## src/rtl/xrv_mul_issue.sv

```systemverilog
// Issue/writeback controller for the M-extension multiplier: issues ops to xrv_mult,
// stalls execute while a multiply is in flight, and handles zero fast path, flush drain and watchdog.
module xrv_mul_issue #(
  parameter int TIMEOUT = 15
) (
  input  logic        clk,
  input  logic        rstb,
  input  logic        ex_valid,
  input  logic [2:0]  ex_funct3,
  input  logic [31:0] ex_rs1,
  input  logic [31:0] ex_rs2,
  input  logic [4:0]  ex_rd,
  input  logic        flush,
  output logic [31:0] mul_a,
  output logic [31:0] mul_b,
  output logic [2:0]  mul_type,
  output logic        mul_valid,
  input  logic [31:0] mul_result,
  input  logic        mul_result_valid,
  output logic        stall,
  output logic        wb_valid,
  output logic [4:0]  wb_rd,
  output logic [31:0] wb_data,
  output logic        err
);

  localparam logic [1:0] ST_IDLE  = 2'd0;
  localparam logic [1:0] ST_BUSY  = 2'd1;
  localparam logic [1:0] ST_DRAIN = 2'd2;
  localparam logic [7:0] TIMEOUT_C = 8'(TIMEOUT);

  logic [1:0] state_r;
  logic [1:0] state_nxt_s;
  logic [7:0] cnt_r;
  logic [7:0] cnt_nxt_s;
  logic       accept_s;
  logic       zero_op_s;
  logic       issue_s;
  logic       fast_s;
  logic       wb_load_s;
  logic       err_s;

  assign accept_s  = ex_valid & ~ex_funct3[2] & ~flush;
  assign zero_op_s = (ex_rs1 == 32'd0) | (ex_rs2 == 32'd0);

  // Next-state, watchdog countdown and combinational stall decode.
  always_comb begin
    state_nxt_s = state_r;
    cnt_nxt_s   = cnt_r;
    issue_s     = 1'b0;
    fast_s      = 1'b0;
    wb_load_s   = 1'b0;
    err_s       = 1'b0;
    stall       = 1'b0;
    case (state_r)
      ST_IDLE: begin
        if (accept_s && (ex_rd != 5'd0)) begin
          if (zero_op_s) begin
            fast_s = 1'b1;
          end else begin
            issue_s     = 1'b1;
            stall       = 1'b1;
            state_nxt_s = ST_BUSY;
            cnt_nxt_s   = TIMEOUT_C;
          end
        end else begin
          stall = 1'b0;
        end
      end
      ST_BUSY: begin
        if (mul_result_valid) begin
          // A result coinciding with flush belongs to the killed op and is dropped.
          wb_load_s   = ~flush;
          state_nxt_s = ST_IDLE;
          cnt_nxt_s   = 8'd0;
        end else if (cnt_r <= 8'd1) begin
          stall       = 1'b1;
          err_s       = 1'b1;
          state_nxt_s = ST_IDLE;
          cnt_nxt_s   = 8'd0;
        end else begin
          stall       = 1'b1;
          cnt_nxt_s   = cnt_r - 8'd1;
          state_nxt_s = flush ? ST_DRAIN : ST_BUSY;
        end
      end
      ST_DRAIN: begin
        stall = ex_valid & ~ex_funct3[2];
        if (mul_result_valid) begin
          state_nxt_s = ST_IDLE;
          cnt_nxt_s   = 8'd0;
        end else if (cnt_r <= 8'd1) begin
          err_s       = 1'b1;
          state_nxt_s = ST_IDLE;
          cnt_nxt_s   = 8'd0;
        end else begin
          cnt_nxt_s = cnt_r - 8'd1;
        end
      end
      default: begin
        state_nxt_s = ST_IDLE;
        cnt_nxt_s   = 8'd0;
      end
    endcase
  end

  // State, multiplier operand hold registers and writeback/err strobes.
  always_ff @(posedge clk or negedge rstb) begin
    if (!rstb) begin
      state_r   <= ST_IDLE;
      cnt_r     <= 8'd0;
      mul_a     <= 32'd0;
      mul_b     <= 32'd0;
      mul_type  <= 3'd0;
      mul_valid <= 1'b0;
      wb_valid  <= 1'b0;
      wb_rd     <= 5'd0;
      wb_data   <= 32'd0;
      err       <= 1'b0;
    end else begin
      state_r   <= state_nxt_s;
      cnt_r     <= cnt_nxt_s;
      mul_valid <= issue_s;
      wb_valid  <= fast_s | wb_load_s;
      err       <= err_s;
      if (issue_s) begin
        mul_a    <= ex_rs1;
        mul_b    <= ex_rs2;
        mul_type <= ex_funct3;
        wb_rd    <= ex_rd;
      end else if (fast_s) begin
        wb_rd    <= ex_rd;
      end
      if (fast_s) begin
        wb_data <= 32'd0;
      end else if (wb_load_s) begin
        wb_data <= mul_result;
      end
    end
  end

endmodule

```

## config.mk

```make
export PLATFORM = asap7
export DESIGN_NAME = xrv_mul_issue
export DESIGN_NICKNAME = d
export VERILOG_FILES = /design/src/rtl/xrv_mul_issue.sv
export SDC_FILE = /design/constraint.sdc
export NUM_CORES = 1
export LEC_CHECK = 0
export BUFFER_PORTS_ARGS = -buffer_cell BUFx2_ASAP7_75t_R
export CAP_MARGIN = 15
export CORE_AREA = 3 3 16.3 16.5
export CORNER = TC
export CTS_BUF_LIST = BUFx4_ASAP7_75t_R BUFx8_ASAP7_75t_R
export CTS_CLUSTER_DIAMETER = 25
export DETAILED_ROUTE_END_ITERATION = 10
export DIE_AREA = 0 0 19.3 19.5
export PLACE_DENSITY = 0.74
export SETUP_SLACK_MARGIN = 5.0
export SLEW_MARGIN = 20
export SYNTH_ARGS = -nofsm -noshare
export SYNTH_HDL_FRONTEND = slang
export SYNTH_SLANG_ARGS = --single-unit
```

## constraint.sdc

```tcl
# times in ps, capacitances in fF
create_clock -name clk -period 651 [get_ports clk]
set_input_delay 32.55 -clock clk [delete_from_list [all_inputs] [get_ports clk]]
set_output_delay 32.55 -clock clk [all_outputs]
set_load 0.5 [all_outputs]
```

## asap7_excerpts/config.mk

```make
# Excerpt of asap7/config.mk
# The design's config.mk overrides what is set with ?=.
export DONT_USE_CELLS          = *x1p*_ASAP7* *xp*_ASAP7*
export DONT_USE_CELLS          += SDF* ICG*
export PLACE_DENSITY ?= 0.60
export MIN_ROUTING_LAYER       ?= M2
export MIN_CLK_ROUTING_LAYER   ?= M4
export MAX_ROUTING_LAYER       ?= M7
```

## asap7_excerpts/tech.lef

```lef
# Excerpt of asap7/lef/asap7_tech_1x_201209.lef
LAYER M2
  TYPE ROUTING ;
  DIRECTION HORIZONTAL ;
  WIDTH 0.018 ;
  PITCH 0.045 0.036 ;
END M2
LAYER M3
  TYPE ROUTING ;
  DIRECTION VERTICAL ;
  PITCH 0.036 ;
  WIDTH 0.018 ;
END M3
LAYER M4
  TYPE ROUTING ;
  DIRECTION HORIZONTAL ;
  PITCH 0.048 ;
  WIDTH 0.024 ;
END M4
LAYER M5
  TYPE ROUTING ;
  DIRECTION VERTICAL ;
  PITCH 0.048 ;
  WIDTH 0.024 ;
END M5
LAYER M6
  TYPE ROUTING ;
  DIRECTION HORIZONTAL ;
  PITCH 0.064 ;
  WIDTH 0.032 ;
END M6
LAYER M7
  TYPE ROUTING ;
  DIRECTION VERTICAL ;
  PITCH 0.064 ;
  WIDTH 0.032 ;
  TYPE ROUTING ;
  DIRECTION VERTICAL ;
END M7
# Excerpt of asap7/lef/asap7sc7p5t_28_R_1x_220121a.lef
SITE asap7sc7p5t
  CLASS CORE ;
  SIZE 0.054 BY 0.270 ;
END asap7sc7p5t
```

## asap7_excerpts/setRC.tcl

```tcl
# Excerpt of asap7/setRC.tcl
# kohm/um and fF/um, for estimates until the routed wires are extracted.
set_layer_rc -layer M2 -resistance 4.62311E-02 -capacitance 1.84542E-01
set_layer_rc -layer M3 -resistance 3.63251E-02 -capacitance 1.53955E-01
set_layer_rc -layer M4 -resistance 2.03083E-02 -capacitance 1.89434E-01
set_layer_rc -layer M5 -resistance 1.93005E-02 -capacitance 1.71593E-01
set_layer_rc -layer M6 -resistance 1.18619E-02 -capacitance 1.76146E-01
set_layer_rc -layer M7 -resistance 1.25311E-02 -capacitance 1.47030E-01
set_wire_rc -signal -resistance 3.23151E-02 -capacitance 1.73323E-01
set_wire_rc -clock -resistance 5.13971E-02 -capacitance 1.44549E-01
```

## asap7_excerpts/cells.lib

```liberty
/* Excerpt of the cell library that the flow read, with its values unchanged. Cells: for some kinds
   of gate, the type with the most instances after synthesis (run 1). It also covers part of the
   worst setup path after layout (run 1). Some of that path's arcs have their delay table, with only
   the index points near the path's slews and loads. Further tables are examples, with their first
   few index points only. Units and nominal conditions, the same in each file, are given once. Other
   cells, attributes and tables are omitted. */
/* asap7/lib/NLDM/asap7sc7p5t_AO_RVT_TT_nldm_211120.lib.gz */
library (asap7sc7p5t_AO_RVT_TT_nldm_211120) {
  delay_model : table_lookup;
  capacitive_load_unit (1,ff);
  leakage_power_unit : "1pW";
  time_unit : "1ps";
  voltage_unit : "1V";
  input_threshold_pct_fall : 50;
  input_threshold_pct_rise : 50;
  nom_temperature : 25;
  nom_voltage : 0.7;
  output_threshold_pct_fall : 50;
  output_threshold_pct_rise : 50;
  slew_lower_threshold_pct_fall : 10;
  slew_lower_threshold_pct_rise : 10;
  slew_upper_threshold_pct_fall : 90;
  slew_upper_threshold_pct_rise : 90;
  operating_conditions (PVT_0P7V_25C) {
    process : 1;
    temperature : 25;
    voltage : 0.7;
  }
  power_lut_template (power_template_7x7_x1) {
    variable_1 : input_transition_time;
    variable_2 : total_output_net_capacitance;
  }
  cell (AO21x1_ASAP7_75t_R) {
    area : 0.08748;
    leakage_power () {
      value : 121.333;
    }
    pin (Y) {
      direction : output;
      function : "(A1 * A2) + (B)";
      internal_power () {
        related_pin : "B";
        when : "(!A1 * !A2)";
        rise_power (power_template_7x7_x1) {
          index_1 ("5, 10, 20");
          index_2 ("0.72, 1.44, 2.88");
          values ( \
            "0.101072, 0.105126, 0.108445", \
            "0.096912, 0.100737, 0.104178", \
            "0.092836, 0.0960597, 0.100402" \
          );
        }
      }
    }
    pin (A1) {
      direction : input;
      capacitance : 0.556025;
    }
    pin (A2) {
      direction : input;
      capacitance : 0.57002;
    }
    pin (B) {
      direction : input;
      capacitance : 0.570737;
    }
  }
}
/* asap7/lib/NLDM/asap7sc7p5t_INVBUF_RVT_TT_nldm_220122.lib.gz */
library (asap7sc7p5t_INVBUF_RVT_TT_nldm_211120) {
  lu_table_template (delay_template_7x7_x1) {
    variable_1 : input_net_transition;
    variable_2 : total_output_net_capacitance;
  }
  cell (BUFx2_ASAP7_75t_R) {
    area : 0.0729;
    pin (Y) {
      direction : output;
      function : "A";
      timing () {
        related_pin : "A";
        timing_sense : positive_unate;
        timing_type : combinational;
        cell_fall (delay_template_7x7_x1) {
          index_1 ("10, 20, 40");
          index_2 ("1.44, 2.88");
          values ( \
            "20.1543, 23.2247", \
            "23.8343, 26.8191", \
            "30.2713, 33.4216" \
          );
        }
      }
    }
    pin (A) {
      direction : input;
      capacitance : 0.534279;
    }
  }
  cell (BUFx3_ASAP7_75t_R) {
    area : 0.08748;
    pin (Y) {
      direction : output;
      function : "A";
      timing () {
        related_pin : "A";
        timing_sense : positive_unate;
        timing_type : combinational;
        cell_fall (delay_template_7x7_x1) {
          index_1 ("5, 10, 20, 40");
          index_2 ("46.08, 92.16");
          values ( \
            "67.0208, 116.975", \
            "68.7655, 118.733", \
            "72.2073, 122.171", \
            "78.6843, 128.637" \
          );
        }
      }
    }
    pin (A) {
      direction : input;
      capacitance : 0.62959;
    }
  }
  cell (INVx1_ASAP7_75t_R) {
    area : 0.04374;
    leakage_power () {
      value : 51.1588;
    }
    pin (Y) {
      direction : output;
      function : "!A";
    }
    pin (A) {
      direction : input;
      capacitance : 0.619928;
    }
  }
}
/* asap7/lib/NLDM/asap7sc7p5t_OA_RVT_TT_nldm_211120.lib.gz */
library (asap7sc7p5t_OA_RVT_TT_nldm_211120) {
  cell (OA211x2_ASAP7_75t_R) {
    area : 0.11664;
    leakage_power () {
      value : 158.446;
    }
    pin (Y) {
      direction : output;
      function : "(A1 * B * C) + (A2 * B * C)";
    }
    pin (A1) {
      direction : input;
      capacitance : 0.488092;
    }
    pin (A2) {
      direction : input;
      capacitance : 0.516908;
    }
    pin (B) {
      direction : input;
      capacitance : 0.393812;
    }
    pin (C) {
      direction : input;
      capacitance : 0.404454;
    }
  }
}
/* asap7/lib/NLDM/asap7sc7p5t_SEQ_RVT_TT_nldm_220123.lib */
library (asap7sc7p5t_SEQ_RVT_TT_nldm_220123) {
  lu_table_template (delay_template_7x7) {
    variable_1 : input_net_transition;
    variable_2 : total_output_net_capacitance;
  }
  power_lut_template (passive_power_template_7x1) {
    variable_1 : input_transition_time;
  }
  cell (DFFASRHQNx1_ASAP7_75t_R) {
    area : 0.37908;
    leakage_power () {
      value : 288.555;
    }
    pin (QN) {
      direction : output;
      function : "IQN";
      timing () {
        related_pin : "CLK";
        timing_sense : non_unate;
        timing_type : rising_edge;
        cell_fall (delay_template_7x7) {
          index_1 ("10, 20");
          index_2 ("1.44, 2.88, 5.76");
          values ( \
            "59.8579, 68.9454, 82.3745", \
            "63.2169, 72.3062, 85.7377" \
          );
        }
      }
    }
    pin (CLK) {
      direction : input;
      capacitance : 0.462899;
      internal_power () {
        when : "(!D * !RESETN * !SETN * !QN)";
        rise_power (passive_power_template_7x1) {
          index_1 ("5, 10");
          values ( \
            "0.267014, 0.264108" \
          );
        }
      }
    }
    pin (D) {
      direction : input;
      capacitance : 0.561679;
    }
    pin (RESETN) {
      direction : input;
      capacitance : 0.73979;
    }
    pin (SETN) {
      direction : input;
      capacitance : 1.07945;
    }
    ff (IQN,IQNN) {
      clear : "!SETN";
      clocked_on : "CLK";
      next_state : "!D";
      preset : "!RESETN";
    }
  }
}
/* asap7/lib/NLDM/asap7sc7p5t_SIMPLE_RVT_TT_nldm_211120.lib.gz */
library (asap7sc7p5t_SIMPLE_RVT_TT_nldm_211120) {
  lu_table_template (delay_template_7x7_x1) {
    variable_1 : input_net_transition;
    variable_2 : total_output_net_capacitance;
  }
  cell (AND2x2_ASAP7_75t_R) {
    area : 0.08748;
    pin (Y) {
      direction : output;
      function : "(A * B)";
      timing () {
        related_pin : "A";
        timing_sense : positive_unate;
        timing_type : combinational;
        cell_fall (delay_template_7x7_x1) {
          index_1 ("20, 40, 80");
          index_2 ("1.44, 2.88, 5.76, 11.52, 23.04");
          values ( \
            "25.4196, 28.5315, 33.8085, 43.554, 62.4467", \
            "32.0602, 35.2617, 40.5906, 50.3558, 69.2527", \
            "42.0096, 45.4473, 51.0381, 60.9304, 79.8153" \
          );
        }
      }
    }
    pin (A) {
      direction : input;
      capacitance : 0.483326;
    }
    pin (B) {
      direction : input;
      capacitance : 0.526322;
    }
  }
  cell (AND3x1_ASAP7_75t_R) {
    area : 0.08748;
    pin (Y) {
      direction : output;
      function : "(A * B * C)";
      timing () {
        related_pin : "A";
        timing_sense : positive_unate;
        timing_type : combinational;
        cell_fall (delay_template_7x7_x1) {
          index_1 ("10, 20");
          index_2 ("1.44, 2.88, 5.76");
          values ( \
            "18.288, 23.1611, 32.5894", \
            "21.6271, 26.5199, 35.9318" \
          );
        }
      }
    }
    pin (A) {
      direction : input;
      capacitance : 0.589755;
    }
    pin (B) {
      direction : input;
      capacitance : 0.553015;
    }
    pin (C) {
      direction : input;
      capacitance : 0.55229;
    }
  }
  cell (NOR2x1_ASAP7_75t_R) {
    area : 0.08748;
    leakage_power () {
      value : 82.0628;
    }
    pin (Y) {
      direction : output;
      function : "(!A * !B)";
    }
    pin (A) {
      direction : input;
      capacitance : 1.00136;
    }
    pin (B) {
      direction : input;
      capacitance : 1.01718;
    }
  }
  cell (OR3x1_ASAP7_75t_R) {
    area : 0.08748;
    pin (Y) {
      direction : output;
      function : "(A) + (B) + (C)";
      timing () {
        related_pin : "A";
        timing_sense : positive_unate;
        timing_type : combinational;
        cell_fall (delay_template_7x7_x1) {
          index_1 ("40, 80, 160, 320");
          index_2 ("0.72, 1.44");
          values ( \
            "35.1281, 38.7962", \
            "43.2963, 47.0516", \
            "55.0486, 59.0514", \
            "72.1277, 76.5694" \
          );
        }
      }
    }
    pin (A) {
      direction : input;
      capacitance : 0.591509;
    }
    pin (B) {
      direction : input;
      capacitance : 0.553062;
    }
    pin (C) {
      direction : input;
      capacitance : 0.553348;
    }
  }
}
```

# --- Cells and area after synthesis (run 1), for the excerpt's cell types ---
synth_cells_by_type:
  columns: ["cell", "count", "area_um2"]
  rows:
  - ["DFFASRHQNx1", 117, 44.352]
  - ["INVx1", 117, 5.118]
  - ["AO21x1", 78, 6.823]
  - ["NOR2x1", 67, 5.861]
  - ["OA211x2", 32, 3.732]
  - ["AND3x1", 15, 1.312]
  - ["BUFx2", 14, 1.021]
  - ["AND2x2", 7, 0.612]
  - ["BUFx3", 5, 0.437]
  - ["OR3x1", 2, 0.175]
  - ["other types (16)", 88, 10.425]
  - ["all cells", 542, 79.869]

# --- Slew, load and delay along the final worst setup path (run 1) ---
# Loads are pin plus wire capacitance. Wire resistance can move a delay away from a plain table lookup.
layout_launch:
  path_kind: "register to output"
  launch_clock_arrival_ps: 75.2
layout_path_arcs:
  columns: ["cell", "arc", "edges", "wire_delay_in_ps", "in_slew_ps", "load_cap_fF", "cell_delay_ps", "out_arrival_ps"]
  rows:
  - ["DFFASRHQNx1", "CLK->QN", "rise->fall", 0.0, 14.2, 5.69, 83.2, 158.3]
  - ["AND2x2", "A->Y", "fall->fall", 0.3, 57.5, 6.25, 45.7, 204.3]
  - ["AND2x2", "A->Y", "fall->fall", 0.5, 27.6, 1.31, 27.6, 232.5]
  - ["AND3x1", "A->Y", "fall->fall", 0.1, 10.4, 1.94, 20.0, 252.6]
  - ["BUFx3", "A->Y", "fall->fall", 0.1, 17.0, 46.24, 52.1, 304.8]
  - ["OR3x1", "A->Y", "fall->fall", 4.2, 128.3, 0.65, 50.0, 359.0]
  - ["BUFx2", "A->Y", "fall->fall", 0.1, 14.2, 1.55, 21.8, 380.9]
layout_path_end:
  t_arrival_ps: 381.3
  t_required_ps: 618.4
  path_slack_ps: 237.2

==> summary.md, run 1 <==
| Metric | Value |
|---|---|
| Initial core utilization | `45.63%` |
| Fin. Hold Viols | `0` |
| TritonCTS clock tree | `built` |
| Period Utilization, post-route | `63.57%` |
| Drt pass-1 iters | `4` |
| Crit path required time | `618 ps` |
| Sequential cell area fraction in the yosys report | `55.53%` |
| DRC violations left | `0` |
| Share of cells above drive strength 1 | `48.41%` |
| CTS sink count | `117` |
| Maximum clock frequency | `2416 MHz` |
| Unrepaired setup endpoints after global routing | `false` |
| Ports | `217` |
| Root Driver | `BUFx4` |
| Num CTS Buffers | `17` |
| Most common cell after layout, fill and taps aside | `BUFx2` |
| Minimum clock period after layout | `413.8 ps` |
| Crit end category | `output pin` |
| Final setup TNS | `0 ps` |
| M2 Wirelength | `723 um` |
| Mapped Area | `79.87 um^2` |
| PwrDens | `6426 nW/um^2` |
| Pin count of the biggest net entering global routing | `89` |
| Hold path startpoint | `mul_result[21]` |
| R2r startpoint | `state_r[1]` |
| First-pass GRT wire length | `3563 um` |
| WL M3 | `1120 um` |
| Avg WL per Cell | `2.105 um` |
| Die height | `19.50 um` |
| Worst Path Class, Setup | `flop to output pin` |
| Status | `complete, no violations` |
| Final instance area | `118.2 um^2` |
| Area grow syn2layout | `48.05%` |
| Worst Max-Slew Pin Slew | `227.4 ps` |
| Relative slew slack | `28.92%` |
| H-tree levels | `4` |
| Fin cells | `1166` |
| Design Power | `0.7598 mW` |
| Max clock buf depth | `2` |
| Die ar. | `376.4 um^2` |
| HPWL after DPL | `1749 um` |
| I/O Buffers | `216` |
| Number of DRC markers in iteration 0 | `159` |
| Avg Vias per Cell | `6.100` |
| Commonest cells after routing, fill and taps aside | `BUFx2, INVx1, DFFASRHQNx1, TIEHIx1, AO21x1` |
| RR Endpoint | `wb_data[30]` |
| Core area | `175.0 um^2` |
| # diodes | `0` |
| Worst-path fanout max | `52` |
| Total Nets Final | `1165` |
| Post-synthesis cell type count | `26` |
| # rows | `49` |
| Final Skew | `4.416 ps` |
| Sequential Area | `44.35 um^2` |
| Final setup violation count | `0` |
| R2r setup slk | `291 ps` |
| Insertion delay to the later sink of the worst-skew pair | `76 ps` |
| Fillers | `849` |
| Worst setup path end | `stall` |
| Mean Syn Cell Area | `0.1474 um^2` |
| Final wirelength | `2455 um` |
| WL M4 | `389 um` |
| Pleak | `78.35 nW` |
| CP Data Arrival Time | `381 ps` |
| DP Area | `100.3 um^2` |
| Via count | `7113` |
| GR Util All Layers | `7.610%` |
| Seq cells post-synth | `117` |
| Fin util | `67.56%` |
| Syn. warnings | `1` |
| Worst Hold Class | `input port to flop` |
| Setup crit start | `state_r[1]` |
| Die W | `19.30 um` |
| Post-CTS sizing | `0` |
| # Max-Cap Violations | `0` |
| Postcts setup bufs | `0` |
| Routed Antenna Nets | `0` |
| Footprint of the multi-input gates | `26.71 um^2` |
| Clock-pin transition on the worst setup and hold timing paths | `15 ps` |
| Total grt overflow | `0` |
| Critical path startpoint category | `flop` |
| Reg2Reg Depth | `5` |
| Number of global-route vias before repair | `6494` |
| Peak supply drop | `1751 uV` |
| DP Cell Count | `946` |
| Synth Instances | `542` |
| GP Congestion | `0.5631` |
| Slew Viols, Final | `0` |
per-stage QoR:
stage	setup slack [ps]	hold slack, ps
after floorplan	357.4	11.39
after global placement	265.8	54.67
after detailed placement	264.6	56.32
after CTS	223.9	0.4444
after global routing	212.7	0.008347
final	237.2	4.372
per-layer routing:
layer	track usage (%)	part of all wire, %
M7	0	0
M6	0	0
M5	4.672	9.0
M4	5.192	16
M3	14.48	46
M2	13.36	29
area by class of cell:
class                           instances  area share, %
Clock buffer                           21          2.922
Tie cell                              117          4.328
Timing Repair Buffer                  409          25.33
Clock inverter                         10         0.5795
Tap cell                               98          2.417
Sequential cell                       117          37.51
Multi-Input combinational cell        277          22.59
Inverter                              117          4.328
critical path, stage by stage (launching register included):
cell	delay, ps
DFFASRHQNx1	83
AND2x2	46
AND2x2	28
AND3x1	20
BUFx3	52
OR3x1	50
BUFx2	22
Yosys cell counts:
cell / n / area, um^2
AO21x1: 78 / 6.823
AND2x2: 7 / 0.6124
XOR2x2: 1 / 0.1604
AO221x1: 2 / 0.2916
BUFx6f: 6 / 0.8748
BUFx2: 14 / 1.021
NAND2x1: 9 / 0.7873
BUFx12f: 5 / 1.312
BUFx3: 5 / 0.4374
TIEHIx1: 1 / 0.04374
AO31x2: 1 / 0.2333
OA22x2: 1 / 0.1458
OAI22x1: 1 / 0.1458
INVx1: 117 / 5.118
AOI21x1: 2 / 0.2333
OR5x1: 9 / 1.050
OAI21x1: 3 / 0.3499
OR3x1: 2 / 0.1750
AO21x2: 30 / 3.062
DFFASRHQNx1: 117 / 44.35
AND3x1: 15 / 1.312
OA21x2: 5 / 0.5103
NOR2x1: 67 / 5.861
OR4x1: 10 / 1.021
AND4x1: 2 / 0.2041
OA211x2: 32 / 3.732
timing repair:
item | in CTS | in global routing
setup endpoints to repair | 0 | 0
hold buffers | 174 | 15
endpoints found under the hold margin | 152 | 15
report_power, final:
part	leakage (nW)	internal, mW	switching (mW)
sequential	20.2	0.267	0.0339
combinational	52.8	0.159	0.112
clock	5.35	0.106	0.0823
total	78.4	0.532	0.228
worst min-delay path by stage:
| stage | endpoint | depth (start not counted) |
|---|---|---|
| 2_1_floorplan | cnt_r[0] | 0 |
| 3_3_place_gp | cnt_r[7] | 1 |
| 3_5_place_dp | cnt_r[7] | 1 |
| 4_1_cts | wb_data[17] | 3 |
| 5_1_grt | wb_data[30] | 3 |
| 6_report | wb_data[21] | 3 |
sequential cells by signal (all words and copies together) (netlist names), 2 cells and up:
signal and cells:
mul_a 32, mul_b 32, wb_data 32, cnt_r 8, wb_rd 5, mul_type 3
state_r 2
logic make-up after synthesis:
family	Yosys count	share of synthesized area (%)
compound gates	155	19.44
other cells	1	0.05476
buf+inv	147	10.97
xor+xnor	1	0.2008
simple gates	121	13.80
flops	117	55.53
(Power assumes the default switching activity.)
==> run 2: changes to the inputs <==
clock period = 427 ps   (was 651 ps; I/O delays follow)
==> run 2 against run 1 <==
  * Clock power is 56% higher
  * Setup slack worse by 170 ps
  * Non-clock buffer count is 90 higher
  * First-iteration DRC count is 27% higher
  * Register-to-register slack worse by 230 ps
  * Flip-flop and latch count stayed put
  * Critical path depth is 1 higher
  * Clock skew is 2.2 ps higher
  * Sequential power is 53% higher
==> summary.md, run 2 (synthesis gave the netlist of run 1 again) <==
| Metric | Value |
|---|---|
| # Max-Cap Violations | `0` |
| Hold buffers post-CTS | `198` |
| DRC violations left | `0` |
| Period Utilization, post-route | `84.71%` |
| Hold path startpoint | `ex_rs1[25]` |
| Final Skew | `6.659 ps` |
| Avg WL per Cell | `2.106 um` |
| Die W | `19.30 um` |
| Worst-path fanout max | `64` |
| Fin. Hold Viols | `0` |
| Number of DRC markers in iteration 0 | `202` |
| Buf/Inv on CP | `2` |
| Via count | `7681` |
| Area grow syn2layout | `56.81%` |
| GR Util All Layers | `7.979%` |
| # diodes | `0` |
| Postcts setup bufs | `0` |
| Worst Path Class, Setup | `flop to flop` |
| Peak supply drop | `3014 uV` |
| Design Power | `1.209 mW` |
| Max clock buf depth | `2` |
| Hold path cells | `4` |
| Clock-pin transition on the worst setup and hold timing paths | `16 ps` |
| Final setup violation count | `0` |
| Ports | `217` |
| Avg Vias per Cell | `6.111` |
| I/O Buffers | `216` |
| Hold Crit Endpoint | `mul_a[25]` |
| R2r startpoint | `state_r[1]` |
| Final instance area | `125.2 um^2` |
| Worst Max-Slew Pin Slew | `127.1 ps` |
| Largest regs | `mul_a (32), mul_b (32), wb_data (32)` |
| Core area | `175.0 um^2` |
| Final setup TNS | `0 ps` |
| Cell repeated most along the worst path | `AND2x2` |
| Crit end category | `flop` |
| Commonest cells after routing, fill and taps aside | `BUFx2, INVx1, DFFASRHQNx1, TIEHIx1, AO21x1` |
| Pleak | `85.74 nW` |
| Total Nets Final | `1255` |
| Reg2Reg Depth | `7` |
| HPWL after DPL | `1764 um` |
| Cells along the critical path | `AND2x2 > AND2x2 > AND3x1 > BUFx6f > NOR2x1 > AO21x2 > BUFx2` |
| Number of global-route vias before repair | `6794` |
| PwrDens | `9651 nW/um^2` |
| R2r setup slk | `65 ps` |
| Routed Antenna Nets | `0` |
| Crit-path leading delay family | `simple AND/OR/NAND/NOR gates` |
| Crit path required time | `498 ps` |
| Share of cells above drive strength 1 | `52.46%` |
| GP Congestion | `0.5549` |
| Total grt overflow | `0` |
| First-pass GRT wire length | `3776 um` |
| H-tree levels | `4` |
| Worst Hold Class | `input port to flop` |
| Root Driver | `BUFx4` |
| # rows | `49` |
| Die height | `19.50 um` |
| Final wirelength | `2647 um` |
| CTS sink count | `117` |
| Pin count of the biggest net entering global routing | `71` |
| Relative slew slack | `60.28%` |
| DP Area | `100.7 um^2` |
| Slew Viols, Final | `0` |
| Critical path startpoint category | `flop` |
| Initial core utilization | `45.63%` |
| Slowest-stage cell, CP | `DFFASRHQNx1` |
| Maximum clock frequency | `2765 MHz` |
| Status | `complete, no violations` |
| TritonCTS clock tree | `built` |
| Most common cell after layout, fill and taps aside | `BUFx2` |
| Unrepaired setup endpoints after global routing | `false` |
| CP peak stage delay | `82 ps` |
| Die ar. | `376.4 um^2` |
| Insertion delay to the later sink of the worst-skew pair | `80 ps` |
| Minimum clock period after layout | `361.7 ps` |
| Drt pass-1 iters | `4` |
| CP Data Arrival Time | `432 ps` |
| RR Endpoint | `mul_a[2]` |
| Num CTS Buffers | `17` |
run 2: changes by cell type in the layout (fill, tap and decap cells not counted):
cell	delta
BUFx4	-2
INVx6	+1
BUFx2	+87
BUFx8	-1
BUFx10	+2
INVx5	+5
INVx2	-3
INVx4	+2
run 2: worst reg2reg max path, stage by stage (launching register included):
cell and delay (ps):
DFFASRHQNx1 82, AND2x2 42, AND2x2 27, AND3x1 51
BUFx6f 59, NOR2x1 45, AO21x2 29, BUFx2 19
run 2: per-layer routing:
metal | part of all wire (%) | wire, um | global-route usage (%) | vias up
M6 | 0 | 0 | 0 | 2
M5 | 7.3 | 193 | 4.200 | 2
M4 | 15 | 410 | 5.558 | 147
M1 | - | - | - | 2842
M3 | 48 | 1282 | 15.39 | 633
M2 | 29 | 760 | 14.29 | 4055
M7 | 0 | 0 | 0 | -
run 2: worst max path at each step:
stage	start	endpoint	slack, ps	depth (start not counted)
2_1_floorplan	ex_rs2[4]	mul_a[0]	145	9
3_3_place_gp	ex_rs1[4]	mul_b[29]	80	8
3_5_place_dp	ex_rs1[4]	mul_b[29]	76	8
4_1_cts	state_r[1]	stall	68	5
5_1_grt	state_r[1]	mul_a[2]	51	7
6_report	state_r[1]	mul_a[2]	65	7
run 2: where the power goes:
part           internal [mW]  switching, mW
sequential             0.407         0.0537
clock                  0.147          0.147
combinational          0.272          0.183
run 2: area by class of cell:
| type | count | area [um^2] |
|---|---|---|
| clock inverters | 15 | 1.312 |
| flip-flops and latches | 117 | 44.35 |
| fillers | 823 | 49.79 |
| tie cells | 117 | 5.118 |
| inverters | 117 | 5.118 |
| clock buffers | 17 | 2.901 |
| multi-input cells | 277 | 26.71 |
| repair buffers | 499 | 36.87 |
| well taps | 98 | 2.858 |
run 2: metrics by stage:
stage,instances,setup WS [ps],utilization [%],hold WS [ps]
after floorplan,658,145.2,-,0.1873
after global placement,948,80.25,57.55,46.09
after detailed placement,948,75.67,57.55,46.75
after CTS,1178,68.03,68.26,-28.74
after global routing,1257,51.31,71.55,0.5379
final,1257,65.28,71.55,5.067
==> run 3: changes to the inputs <==
PLACE_DENSITY = 0.77   (was 0.74)
clock period = 310 ps   (was 427 ps; I/O delays follow)
==> run 3 against run 2 <==
  * Worst hold slack got worse by 5.0 ps
  * Non-clock buffer count up 27
  * Sequential share of layout area down 0.80 points
  * Via count decreased by 0.89%
  * Clock skew decreased by 2.4 ps
  * Design area rose by 2.3%
  * Clock power is 38% higher
  * Critical endpoint is now stall
==> summary.md, run 3 (synthesis gave the netlist of run 1 again) <==
| Metric | Value |
|---|---|
| Status | `complete, no violations` |
| Crit end category | `output pin` |
| P_int | `1.191 mW` |
| Commonest cells after routing, fill and taps aside | `BUFx2, INVx1, DFFASRHQNx1, TIEHIx1, AO21x1` |
| Share of cells above drive strength 1 | `53.55%` |
| Fin util | `73.20%` |
| Final Skew | `4.293 ps` |
| Sequential Area | `44.35 um^2` |
| Drt pass-1 iters | `4` |
| Post-place setup slack | `1.391 ps` |
| Number of DRC markers in iteration 0 | `199` |
| Num CTS Buffers | `17` |
| CP Data Arrival Time | `280 ps` |
| DRC violations left | `0` |
| Critical path startpoint category | `input port` |
| HPWL after DPL | `1751 um` |
| Ports | `217` |
| Routed Antenna Nets | `0` |
| Die ar. | `376.4 um^2` |
| Worst Max-Slew Pin Slew | `171.2 ps` |
| Root Driver | `BUFx4` |
| CP peak stage delay | `48 ps` |
| Via count | `7613` |
| PwrDens | `13290 nW/um^2` |
| First-pass GRT wire length | `3653 um` |
| Sw Pwr | `0.5113 mW` |
| R2r setup slk | `23 ps` |
| Footprint of the multi-input gates | `26.94 um^2` |
| Pin count of the biggest net entering global routing | `86` |
| Register share of total power | `37.3%` |
| Final wirelength | `2691 um` |
| Reg2Reg Depth | `7` |
| DP Cell Count | `959` |
| Switching Share | `30.04%` |
| Post-route setup slack | `14.46 ps` |
| Unrepaired setup endpoints after global routing | `true` |
| TritonCTS clock tree | `built` |
| Worst Path Class, Setup | `input port to output pin` |
| Fin cells | `1282` |
| # diodes | `0` |
| Die height | `19.50 um` |
| Insertion delay to the later sink of the worst-skew pair | `76 ps` |
| Most common cell after layout, fill and taps aside | `BUFx2` |
| Comb pwr share | `38.9%` |
| GR Util All Layers | `7.700%` |
| Core area | `175.0 um^2` |
| Final setup TNS | `0 ps` |
| Total Nets Final | `1282` |
| Worst Hold Class | `input port to asynchronous set/reset pin` |
| GP Congestion | `0.5467` |
| RR Endpoint | `mul_type[1]` |
| Largest regs | `mul_a (32), mul_b (32), wb_data (32)` |
| Pleak | `91.13 nW` |
| Clock power share | `23.9%` |
| Avg Vias per Cell | `5.938` |
| CTS sink count | `117` |
| Initial core utilization | `45.63%` |
| Design Power | `1.702 mW` |
| Total grt overflow | `0` |
| Minimum clock period after layout | `295.5 ps` |
| Avg WL per Cell | `2.099 um` |
| Number of global-route vias before repair | `6866` |
| Die W | `19.30 um` |
| Fillers | `783` |
| Relative slew slack | `46.49%` |
| # rows | `49` |
| Slowest-stage cell, CP | `OR5x1` |
| Clock-pin transition on the worst setup and hold timing paths | `15 ps` |
| Period Utilization, post-route | `95.33%` |
| I/O Buffers | `216` |
| Max clock buf depth | `2` |
| R2r startpoint | `state_r[1]` |
| H-tree levels | `4` |
| Maximum clock frequency | `3384 MHz` |
| # Max-Cap Violations | `0` |
| Cells along the critical path | `BUFx2 > BUFx2 > OR4x1 > OR5x1 > OR4x1 > AND3x4 > BUFx6f > OR3x1 > BUFx3` |
| Crit path required time | `295 ps` |
| Area grow syn2layout | `60.42%` |
| Slew Viols, Final | `0` |
| Worst-path fanout max | `3` |
| Fin. Hold Viols | `0` |
| Peak supply drop | `4416 uV` |
| Final setup violation count | `0` |
-- run 3: cell types whose count changed in the layout (fill, tap and decap cells not counted), sizes merged --
cell / before / now
BUF: 516 / 547
INV: 132 / 126
-- run 3: area by class of cell --
cell class	instances	area share [%]
clock buffer	21	2.811
clock inverter	9	0.5007
inverter	117	3.994
multi-input combinational	277	21.03
sequential	117	34.62
tap	98	2.230
tie	117	3.994
timing repair buffer	526	30.83
-- run 3: timing repair --
item                       CTS  global route
setup buffers                3             1
gates resized for setup      2             3
hold buffers               199            90
pin swaps                    1             1
setup endpoints to repair    1             1
hold endpoints to repair   140            63
-- run 3: power groups by stage --
stage	Combinational [mW]	Clock, mW	Sequential (mW)
floorplan	0.329	0	0.631
global placement	0.528	0	0.638
detailed placement	0.532	0	0.639
CTS	0.627	0.409	0.631
global route	0.695	0.424	0.640
finish	0.662	0.406	0.635
-- run 3: worst max path at each step --
stage                     from   endpoint  slack [ps]  depth (start not counted)
finish              ex_rs2[12]      stall          14                          9
global placement    ex_rs1[21]  mul_b[29]           3                          8
CTS                 state_r[1]      stall           8                          6
global route        state_r[1]      stall           4                          6
detailed placement  ex_rs1[21]  mul_b[29]           1                          8
floorplan            ex_rs2[4]   mul_a[0]          34                          9
-- run 3: metrics by stage --
| stage | cell area, um^2 | hold slack, ps |
|---|---|---|
| 6_report | 128.1 | 0.1086 |
| 5_1_grt | 128.1 | 0.4224 |
| 4_1_cts | 121.3 | -31.75 |
| 3_5_place_dp | 102.2 | 31.52 |
| 3_3_place_gp | 102.2 | 31.78 |
| 2_1_floorplan | 84.94 | -5.663 |
-- run 3: critical path, delay by kind of cell --
kind                   cells  cell delay, ps
buffers and inverters      4              72
and+or+nand+nor            5             191
-- run 3: metal layers --
layer,global-route usage [%],part of all wire (%),vias up,wire length (um)
M1,-,-,2894,-
M2,14.33,30,3922,802
M3,13.84,45,674,1223
M4,6.728,19,121,508
M5,3.446,5.8,2,156
M6,0,0,0,0
M7,0,0,-,0
